## src/rtl/nibble_adder_sequencer.sv

```systemverilog
// rtl/nibble_adder_sequencer.sv - multi-cycle WIDTH-bit add on a shared 4-bit adder, one nibble per clock
//
// Purpose:
//   Latches two WIDTH-bit operands and a carry-in, then steps the external
//   4-bit full adder through NIB = WIDTH/4 nibbles, least-significant first,
//   chaining the carry and assembling the result.  A start/busy/done
//   handshake frames each operation.
//
// Optional feature:
//   SUBTRACT_EN - when defined, sub=1 at start computes op_a - op_b by
//   latching ~op_b with a carry-in of 1.  When undefined, sub is ignored.
//
// Ports:
//   clk, rst             clock (rising edge), asynchronous active-high reset
//   start, op_a, op_b,   operation request and operands, sampled in IDLE only
//   cin, sub
//   adder_a/b/c0         nibble operands and carry driven to the shared adder
//   adder_s/c4           adder sum and carry-out (combinational from a/b/c0)
//   busy                 high while nibbles are being processed
//   done                 one-cycle pulse when sum/cout/ovf are valid
//   sum, cout, ovf       result, final carry-out, signed overflow

module nibble_adder_sequencer #(
    parameter int WIDTH = 16
) (
    input  logic             clk,
    input  logic             rst,
    input  logic             start,
    input  logic [WIDTH-1:0] op_a,
    input  logic [WIDTH-1:0] op_b,
    input  logic             cin,
    input  logic             sub,
    output logic [3:0]       adder_a,
    output logic [3:0]       adder_b,
    output logic             adder_c0,
    input  logic [3:0]       adder_s,
    input  logic             adder_c4,
    output logic             busy,
    output logic             done,
    output logic [WIDTH-1:0] sum,
    output logic             cout,
    output logic             ovf
);

    localparam int NIB  = WIDTH / 4;
    localparam int IDXW = (NIB > 1) ? $clog2(NIB) : 1;

    typedef enum logic [1:0] {
        S_IDLE,
        S_RUN,
        S_DONE
    } state_t;

    state_t           state_q;
    logic [IDXW-1:0]  idx_q;
    logic [WIDTH-1:0] a_q;
    logic [WIDTH-1:0] b_q;
    logic             carry_q;
    logic [WIDTH-1:0] sum_q;
    logic             cout_q;
    logic             ovf_q;
    logic             busy_q;
    logic             done_q;

    // Effective B operand and carry-in captured on an accepted start.
    logic [WIDTH-1:0] b_d;
    logic             carry_d;

`ifdef SUBTRACT_EN
    always_comb begin
        b_d     = sub ? ~op_b : op_b;
        carry_d = sub ? 1'b1 : cin;
    end
`else
    logic unused_sub;
    assign unused_sub = sub;

    always_comb begin
        b_d     = op_b;
        carry_d = cin;
    end
`endif

    wire last_nib = (idx_q == IDXW'(NIB - 1));

    // Adder ports are idle (zero) outside RUN so the shared adder sees no
    // stale operands between operations.
    always_comb begin
        adder_a  = 4'd0;
        adder_b  = 4'd0;
        adder_c0 = 1'b0;
        if (state_q == S_RUN) begin
            adder_c0 = carry_q;
            for (int k = 0; k < NIB; k++) begin
                if (idx_q == IDXW'(k)) begin
                    adder_a = a_q[4*k +: 4];
                    adder_b = b_q[4*k +: 4];
                end
            end
        end
    end

    always_ff @(posedge clk or posedge rst) begin
        if (rst) begin
            state_q <= S_IDLE;
            idx_q   <= '0;
            a_q     <= '0;
            b_q     <= '0;
            carry_q <= 1'b0;
            sum_q   <= '0;
            cout_q  <= 1'b0;
            ovf_q   <= 1'b0;
            busy_q  <= 1'b0;
            done_q  <= 1'b0;
        end else begin
            case (state_q)
                S_IDLE: begin
                    if (start) begin
                        a_q     <= op_a;
                        b_q     <= b_d;
                        carry_q <= carry_d;
                        idx_q   <= '0;
                        sum_q   <= '0;
                        cout_q  <= 1'b0;
                        ovf_q   <= 1'b0;
                        done_q  <= 1'b0;
                        busy_q  <= 1'b1;
                        state_q <= S_RUN;
                    end
                end
                S_RUN: begin
                    for (int k = 0; k < NIB; k++) begin
                        if (idx_q == IDXW'(k)) begin
                            sum_q[4*k +: 4] <= adder_s;
                        end
                    end
                    carry_q <= adder_c4;
                    idx_q   <= idx_q + IDXW'(1);
                    if (last_nib) begin
                        cout_q  <= adder_c4;
                        // Final sum MSB is adder_s[3] on this edge; sum_q
                        // does not hold it yet.
                        ovf_q   <= (a_q[WIDTH-1] == b_q[WIDTH-1]) &&
                                   (adder_s[3] != a_q[WIDTH-1]);
                        busy_q  <= 1'b0;
                        done_q  <= 1'b1;
                        state_q <= S_DONE;
                    end
                end
                S_DONE: begin
                    done_q  <= 1'b0;
                    state_q <= S_IDLE;
                end
                default: begin
                    state_q <= S_IDLE;
                    busy_q  <= 1'b0;
                    done_q  <= 1'b0;
                end
            endcase
        end
    end

    assign busy = busy_q;
    assign done = done_q;
    assign sum  = sum_q;
    assign cout = cout_q;
    assign ovf  = ovf_q;

endmodule

```

## config.mk

```make
export PLATFORM = asap7
export DESIGN_NAME = nibble_adder_sequencer
export DESIGN_NICKNAME = d
export VERILOG_FILES = /design/src/rtl/nibble_adder_sequencer.sv
export SDC_FILE = /design/constraint.sdc
export NUM_CORES = 1
export LEC_CHECK = 0
export ABC_CLOCK_PERIOD_IN_PS = 590
export BUFFER_PORTS_ARGS = -buffer_cell BUFx2_ASAP7_75t_R
export CAP_MARGIN = 40
export CORE_MARGIN = 1
export CORE_UTILIZATION = 55
export CORNER = TC
export CTS_CLUSTER_SIZE = 25
export DETAILED_ROUTE_END_ITERATION = 7
export PLACE_DENSITY = 0.82
export SLEW_MARGIN = 25
export SYNTH_ARGS = -nofsm -noshare
export SYNTH_HDL_FRONTEND = slang
export SYNTH_SLANG_ARGS = --single-unit
```

## constraint.sdc

```tcl
# times in ps, capacitances in fF
create_clock -name clk -period 590 [get_ports clk]
set_clock_uncertainty 20 [all_clocks]
set_input_delay 59 -clock clk [delete_from_list [all_inputs] [get_ports clk]]
set_output_delay 59 -clock clk [all_outputs]
set_load 2 [all_outputs]
```

==> impl_metrics.tcl, run 1 <==
set metrics [dict create \
    run_status "finished, final reports clean" \
    ys_types 26 \
    post-cts-setup-buffer-count 0 \
    clk_pin_slew_ps 52 \
    ioPinCount 71 \
    m3_usage_pct 18.7 \
    root_buffer "BUFx2" \
    ant_nets 0 \
    final_cell_mix "BUFx2 (113), DFFASRHQNx1 (56), TIEHIx1 (56)" \
    slew_headroom_pct 48.3 \
    wl_per_cell_um 1.64 \
    fin_nets 459 \
    finalSetupTns_ps 0 \
    wl_um 785 \
    cp-end-kind "primary output" \
    synth.avg_cell_area_sq_um 0.154 \
    critical_path_class "reg2out" \
    io_buffers 69 \
    worstPathArrival_ps 368 \
    vias_per_cell 6.25 \
    power_density_mw_per_mm2 10800 \
    vdd_ir_drop_max_mv 2.69 \
    synth.ff_latch_count 56 \
    synth-seq-area-share_pct 52.7 \
    die-height_um 10.6 \
    grt_pass1_vias 2877 \
    die_w_um 10.6 \
    crit_slowest_cell "DFFASRHQNx1" \
    place_hpwl_um 539 \
    tritoncts "built" \
    p_leak_nw 33.8 \
    synthTopCellsByArea "DFFASRHQNx1 (53%), OA21x2 (8.9%), NAND2x1 (7.2%), AO21x1 (6.1%), AO221x1 (2.9%)" \
    insertedDiodeCount 0 \
    drive_gt1_share_pct 40.9 \
    finalCritPeriodShare_pct 75.7 \
    m4_usage_pct 3.50 \
    max_stage_delay_ps 130 \
    clock_latency_ps 60 \
    die_area_sq_um 111 \
    crit_required_ps 511 \
    gp_congestion 0.525 \
    yosysWarnings 1 \
    worstMarginPinSlew_ps 165 \
    cts_buffer_depth 2 \
    finalSetupViolCount 0 \
    drv_cap 0 \
    synthCells 261 \
    grt_start_max_net_pins 57 \
    dr.pass1.iters 3 \
    grt_use_total_pct 8.88 \
    drc_errors 0 \
    finalCriticalPeriod_ps 447 \
    m2_usage_pct 18.3 \
    reg2reg_slack_ps 179 \
    cp-start-kind "flop" \
    rsz0062_at_grt "false" \
    syn_area_sq_um 40.3 \
    grt_first_pass_wirelength_um 1290 \
    rr_startpoint "done" \
    drv_slew 0 \
    overflow 0 \
    wl_m4_um 91 \
    synthToLayoutAreaGrowth_pct 29.0 \
    path_cells "NOR2x1 -> AO221x1 -> AOI21x1 -> BUFx2" \
    worst-r2r-cell-count 5 \
    start_util_pct 56.7 \
    hold_path_class "in2async" \
    wl_m3_um 405 \
    final_common_cell "BUFx2" \
    fmax_mhz 2240 \
    core_sq_um 71.0 \
    final_core_util_pct 73.2 \
    vias 3001 \
    wl_m2_um 252 \
    hold_viol_final 0 \
    cts_num_sinks 56 \
    r2r_end "a_q[4]" \
    rows 31 \
    htree_num_levels 2 \
    cts_buffers 5 \
    synth.largest_area_cell "DFFASRHQNx1" \
    yosysTopAreaCellShare_pct 52.7 \
    busiest_layer "M3" \
    final_cell_area_sq_um 51.9 \
    drtIter0Drc 47 \
    critPathMaxFanout 20 \
    place_area_sq_um 47.8 \
]
[where the power goes]
part | internal, W | switching (W) | total, W | leakage, nW
combinational | 0.000145 | 0.000138 | 0.000283 | 23.0
clock | 0.0000208 | 0.0000344 | 0.0000552 | 0.895
sequential | 0.000179 | 0.0000434 | 0.000223 | 9.91
[registers in the layout, indices dropped and copies added, names as in the netlist, 2 cells and up]
signal  cells
idx_q       2
sum        16
a_q        16
b_q        16
[routing by layer]
metal,vias up,share of wire (%)
M1,1146,-
M2,1595,32
M3,218,52
M4,42,12
M5,0,4.5
M6,0,0
M7,-,0
[worst max-delay path by stage]
| stage | from | endpoint | slack, ps | depth (start not counted) |
|---|---|---|---|---|
| finish | idx_q[1] | adder_b[2] | 143 | 4 |
| global route | idx_q[1] | adder_b[0] | 128 | 4 |
| CTS | idx_q[1] | adder_b[1] | 144 | 4 |
| detailed placement | done | a_q[4] | 198 | 5 |
| global placement | done | a_q[1] | 198 | 5 |
| floorplan | idx_q[0] | adder_b[0] | 312 | 5 |
[per-stage QoR]
step | hold slack [ps] | power [W] | cells | setup slack (ps)
final | 1.41 | 0.000561 | 480 | 143
after detailed placement | 39.5 | 0.000504 | 431 | 198
after floorplan | 37.1 | 0.000461 | 316 | 312
after global routing | 0.649 | 0.000582 | 480 | 128
after CTS | 0.214 | 0.000560 | 476 | 144
after global placement | 38.8 | 0.000500 | 431 | 198
[critical path: cells and delay by family, from the launching register on]
kind	cells	cell delay (ps)
and+or+nand+nor	1	89
DFF	1	130
AOI/OAI and AO/OA	2	63
buffers and inverters	1	23
[synth_stat cells]
master,number
DFFASRHQNx1,56
OA21x2,35
NAND2x1,33
AO21x1,28
INVx1,22
AND2x2,9
BUFx2,9
AND3x1,8
AND5x1,8
AO221x1,8
NOR2x1,8
AND4x1,6
BUFx3,5
AO22x1,4
AOI21x1,4
OR3x1,3
BUFx12f,2
BUFx6f,2
INVx3,2
OAI21x1,2
OR2x2,2
AOI22x1,1
INVx2,1
NAND2x2,1
OAI22x1,1
TIEHIx1,1
[layout make-up]
class                      instances  area (sq um)
clock buffer                       7         0.714
clock inverter                     1        0.0729
fill                             383          19.0
inverter                          25          1.18
multi-input combinational        161          15.9
sequential                        56          21.2
tap                               62          1.81
tie                               56          2.45
timing repair buffer             112          8.57
[cells by family after synthesis]
group | after synthesis | synth area share (%)
compound gates | 83 | 21.6
other cells | 1 | 0.109
simple gates | 78 | 17.9
flops | 56 | 52.7
buf+inv | 43 | 7.64
[what timing repair did]
action,in CTS,in global routing
hold endpoints to repair,36,19
hold buffers,37,2
resized for setup,0,0
No activity file was read; power rests on OpenSTA's default activity.
==> run 2, diff against run 1 <==
Settings changed: ABC_AREA from default to 1, ABC_CLOCK_PERIOD_IN_PS 590 to 450, PLACE_DENSITY 0.82 to 0.81.
Clock period 590 ps to 450 ps, I/O delays scaled along.
==> run 2 against run 1 <==
Compared with the run above: power rose by 52%; critical path type unchanged; via count increased by 12%; synthesized cell count is 18% higher; largest power group unchanged; flip-flop and latch count did not move; cell count grew 19%; synthesized area increased by 12%; sequential power grew 36%; hold slack improved by 2.2 ps; global-route usage up 0.22 points.
==> impl_metrics.tcl, run 2 <==
set metrics [dict create \
    grt_first_pass_wirelength_um 1480 \
    ant_nets 0 \
    synth.ff_latch_count 56 \
    synth.largest_area_cell "DFFASRHQNx1" \
    overflow 0 \
    grt_use_total_pct 9.10 \
    finalCritPeriodShare_pct 88.2 \
    vias 3349 \
    die_area_sq_um 122 \
    finalCriticalPeriod_ps 397 \
    fillCellCount 429 \
    final_cell_mix "BUFx2 (152), DFFASRHQNx1 (56), TIEHIx1 (56)" \
    die-height_um 11.1 \
    slew_headroom_pct 47.2 \
    critPathMaxFanout 14 \
    tritoncts "built" \
    hold_viol_final 0 \
    hold_path_class "in2reg" \
    drv_cap 0 \
    drv_slew 0 \
    die_w_um 11.1 \
    dr.pass1.iters 3 \
    start_util_pct 56.2 \
    synth-seq-area-share_pct 47.0 \
    htree_num_levels 2 \
    core_sq_um 80.4 \
    wl_um 867 \
    ys.flop_type "DFFASRHQNx1" \
    cts_buffer_depth 2 \
    cts_buffers 5 \
    gp_congestion 0.521 \
    critical_path_class "reg2out" \
    place_hpwl_um 572 \
    run_status "finished, final reports clean" \
    vdd_ir_drop_max_mv 4.59 \
    final_cell_area_sq_um 60.4 \
    drtIter0Drc 92 \
    worstPathArrival_ps 332 \
    yosysWarnings 1 \
    synth_common_cells "DFFASRHQNx1 (56), NAND2x1 (50), INVx1 (35)" \
    synth.avg_cell_area_sq_um 0.146 \
    cts_num_sinks 56 \
    cp-end-kind "primary output" \
    io_buffers 69 \
    final_common_cell "BUFx2" \
    synthCells 309 \
    crit_required_ps 385 \
    yosysTopAreaCellShare_pct 47.0 \
    drive_gt1_share_pct 40.7 \
    rows 33 \
    fmax_mhz 2520 \
    finalSetupViolCount 0 \
    clk_pin_slew_ps 52 \
    cts_repair_resize_count 0 \
    synthToLayoutAreaGrowth_pct 33.8 \
    pre_cts_slack_ps 131 \
    vias_per_cell 5.85 \
    fin_ws_ps 53.3 \
    root_buffer "BUFx2" \
    power_density_mw_per_mm2 14100 \
    wl_per_cell_um 1.52 \
    cp-start-kind "flop" \
    place_area_sq_um 53.1 \
    ioPinCount 71 \
    internal-power_w 0.000483 \
    pwr-share-clk_pct 9.7 \
    p_comb_share_pct 54.9 \
    yosysMostFrequentCell "DFFASRHQNx1" \
    rsz0062_at_grt "false" \
    grt_start_max_net_pins 75 \
    insertedDiodeCount 0 \
    finalSetupTns_ps 0 \
    fin_nets 547 \
    sw_frac_of_total_pct 43.5 \
    p_leak_nw 39.7 \
    ys_types 23 \
    syn_area_sq_um 45.1 \
    power_frac_seq_pct 35.4 \
    synthArstFlopShare_pct 100 \
    grt_pass1_vias 3242 \
    p_switching_w 0.000371 \
    clock_latency_ps 59 \
    drc_errors 0 \
    worstMarginPinSlew_ps 169 \
    synthTopCellsByArea "DFFASRHQNx1 (47%), NAND2x1 (9.7%), OA21x2 (7.5%), NAND3x1 (5.7%), OAI21x1 (5.4%)" \
]
==> run 2: changes by cell type after synthesis, moves of 9 or more <==
cell / change
OAI21x1: +19
INVx1: +13
NOR2x1: +10
OR3x1: +9
AO21x1: -18
NAND2x1: +17
NAND3x1: +16
AOI21x1: +15
==> run 2: worst paths after layout <==
check                           start          to  slack, ps  cells after the start
min in group asynchronous         rst     sum[10]         12                      5
min reg2reg                      cout        cout         35                      1
max reg2reg                  idx_q[0]        cout        130                      4
min                        adder_s[3]     sum[15]          4                      4
max                          idx_q[0]  adder_a[2]         53                      5
max in group asynchronous         rst      b_q[0]        343                      6
==> run 2: power groups by stage <==
stage,sequential [W],combinational [W],clock [W]
6_report,0.000303,0.000469,0.0000824
3_5_place_dp,0.000308,0.000453,0
2_1_floorplan,0.000288,0.000406,0
3_3_place_gp,0.000307,0.000448,0
5_1_grt,0.000307,0.000494,0.0000879
4_1_cts,0.000302,0.000467,0.0000835
==> run 2: cell type report <==
| cell class | count | area [sq um] | area share [%] |
|---|---|---|---|
| flip-flops and latches | 56 | 21.2 | 35.2 |
| inverters | 39 | 1.85 | 3.07 |
| repair buffers | 152 | 11.6 | 19.2 |
| clock buffers | 8 | 0.948 | 1.57 |
| well taps | 66 | 1.92 | 3.19 |
| multi-input cells | 195 | 20.4 | 33.7 |
| tie cells | 56 | 2.45 | 4.06 |
==> run 2: per-layer routing <==
metal  track usage (%)  routed length, um  part of all wire, %  vias to the layer above
M7                   0                  0                    0                        -
M6                   0                  0                    0                        0
M5                2.12                 27                  3.1                        0
M4                3.48                 92                   11                       36
M3                18.8                452                   52                      193
M2                20.2                294                   34                     1797
M1                   -                  -                    -                     1323
==> run 2: kinds of logic after synthesis <==
| family | synth area share (%) |
|---|---|
| flip-flops | 47.0 |
| AND/OR/NAND/NOR | 25.4 |
| AO/OA/AOI/OAI | 19.7 |
| buffers and inverters | 7.78 |
| other | 0.0969 |
==> run 2: critical path, cell delays in order (launching register included) <==
cell	delay [ps]
DFFASRHQNx1	120
INVx1	64
NOR2x2	31
AOI21x1	19
AOI21x1	13
BUFx2	24
==> run 2: what timing repair did <==
| item | in CTS | in global routing |
|---|---|---|
| hold endpoints to repair | 43 | 34 |
| setup buffers | 0 | 0 |
| hold buffers | 75 | 3 |
==> run 2: stage by stage <==
stage / utilization, % / cells / hold slack (ps) / power, W
floorplan: - / 364 / 34.8 / 0.000694
global placement: 66.1 / 484 / 36.6 / 0.000755
detailed placement: 66.1 / 484 / 37.2 / 0.000761
CTS: 74.1 / 567 / 3.25 / 0.000853
global route: 75.1 / 572 / 1.17 / 0.000890
finish: 75.1 / 572 / 3.62 / 0.000854
==> run 3, diff against run 2 <==
Settings changed: ABC_CLOCK_PERIOD_IN_PS 450 to 390, CORE_ASPECT_RATIO from default to 1.4, CORE_UTILIZATION 55 to 56, PLACE_DENSITY 0.81 to 0.82.
Clock period 450 ps to 390 ps, I/O delays scaled along.
==> run 3 against run 2 <==
Compared with the run above: sequential share of layout area is 0.41 points lower; critical path depth stayed put; critical path type unchanged; die area is 1.1% lower; first-iteration DRC count is 37% lower; via count is 1.9% higher; power is 15% higher; sequential power is 12% higher; register-to-register slack worse by 45 ps; global-route usage is 0.66 points higher.
==> impl_metrics.tcl, run 3 (same netlist as run 2, synthesis figures left out) <==
set metrics [dict create \
    drv_cap 0 \
    wl_per_cell_um 1.51 \
    grt_pass1_vias 3424 \
    ioPinCount 71 \
    m4_usage_pct 3.30 \
    crit_required_ps 331 \
    grt_first_pass_wirelength_um 1520 \
    ant_nets 0 \
    final_cell_mix "BUFx2 (156), DFFASRHQNx1 (56), TIEHIx1 (56)" \
    fin_hold_ws_ps 5.06 \
    dr.pass1.iters 4 \
    overflow 0 \
    cts_buffer_depth 2 \
    fillCellCount 426 \
    finalCritPeriodShare_pct 93.9 \
    place_area_sq_um 53.6 \
    drv_slew 0 \
    busiest_layer "M3" \
    crit_start "state_q[0]" \
    final_common_cell "BUFx2" \
    die_w_um 9.59 \
    cts_buffers 5 \
    worstPathArrival_ps 307 \
    io_buffers 69 \
    worst-r2r-cell-count 5 \
    final_core_util_pct 76.7 \
    finalSetupViolCount 0 \
    final_cells 591 \
    hold_path_class "in2async" \
    place_hpwl_um 602 \
    rsz0062_at_grt "false" \
    critical_path_class "reg2out" \
    critPathCapture "adder_a[1]" \
    finalSetupTns_ps 0 \
    finalCriticalPeriod_ps 366 \
    vias_per_cell 5.77 \
    rows 39 \
    grt_use_total_pct 9.76 \
    cp-start-kind "flop" \
    drtIter0Drc 58 \
    core_sq_um 79.6 \
    cp-end-kind "primary output" \
    root_buffer "BUFx2" \
    clock_latency_ps 59 \
    drive_gt1_share_pct 41.5 \
    htree_num_levels 2 \
    cts_num_sinks 56 \
    rr_startpoint "state_q[0]" \
    insertedDiodeCount 0 \
    m3_usage_pct 22.1 \
    tritoncts "built" \
    drc_errors 0 \
    grt_start_max_net_pins 57 \
    slew_headroom_pct 65.0 \
    synthToLayoutAreaGrowth_pct 35.3 \
    die_area_sq_um 121 \
    reg2reg_slack_ps 85 \
    dp.cells 497 \
    clk_pin_slew_ps 47 \
    die-height_um 12.6 \
    hold_viol_final 0 \
    wl_um 894 \
    r2r_end "sum[14]" \
    multiInputGateArea_sq_um 20.4 \
    seqCellArea_sq_um 21.2 \
    m2_usage_pct 18.6 \
    power_density_mw_per_mm2 16000 \
    p_leak_nw 40.1 \
    gp_congestion 0.546 \
    run_status "finished, final reports clean" \
    final_cell_area_sq_um 61.1 \
    fmax_mhz 2730 \
    fin_nets 554 \
    vdd_ir_drop_max_mv 4.15 \
    worstMarginPinSlew_ps 112 \
    start_util_pct 56.7 \
    vias 3412 \
    critPathMaxFanout 23 \
]
## run 3: cell types whose count changed in the layout (fill, tap and decap cells not counted), sizes merged
cell,before,now
BUF,160,167
## run 3: area by class of cell
cell class | instances | area share [%]
inverters | 39 | 3.01
clock buffers | 8 | 1.12
tie cells | 56 | 4.01
well taps | 78 | 3.72
repair buffers | 159 | 20.1
multi-input cells | 195 | 33.3
flip-flops and latches | 56 | 34.7
## run 3: worst min path at each step
stage / cells past startpoint / from / slack, ps / endpoint
2_1_floorplan: 2 / adder_c4 / 29 / cout
3_3_place_gp: 1 / cout / 37 / cout
3_5_place_dp: 1 / sum[15] / 37 / sum[15]
4_1_cts: 4 / adder_s[3] / 1 / sum[15]
5_1_grt: 4 / op_a[8] / 2 / a_q[8]
6_report: 5 / rst / 5 / b_q[7]
## run 3: power by group
part	internal, W	switching, W	total (W)
Sequential	0.000279	0.0000613	0.000340
Combinational	0.000244	0.000319	0.000564
Clock	0.0000267	0.0000500	0.0000767
Total	0.000550	0.000431	0.000980
## run 3: worst max-delay path, stage by stage (launching register included)
cell	delay, ps
DFFASRHQNx1	105
INVx5	16
NAND2x2	53
AO21x1	34
AOI21x1	11
BUFx2	23
## run 3: per-stage QoR
step	total power, W	setup slack, ps
after global placement	0.000874	71.7
after floorplan	0.000801	140
after CTS	0.000976	1.12
after global routing	0.00102	11.0
final	0.000980	23.8
after detailed placement	0.000883	70.2
## run 3: repair_timing
action                                  4_1_cts  5_1_grt
setup buffers                                 2        2
resized for setup                             0        0
hold buffers                                 76        4
cloned                                        0        0
endpoints found under the setup margin        1        8
hold endpoints to repair                     43       30
## run 3: layer usage
metal | routed length [um] | part of all wire, % | vias up
M3 | 508 | 57 | 181
M1 | - | - | 1337
M2 | 270 | 30 | 1844
M6 | 0 | 0 | 0
M7 | 0 | 0 | -
M4 | 78 | 8.7 | 50
M5 | 37 | 4.1 | 0
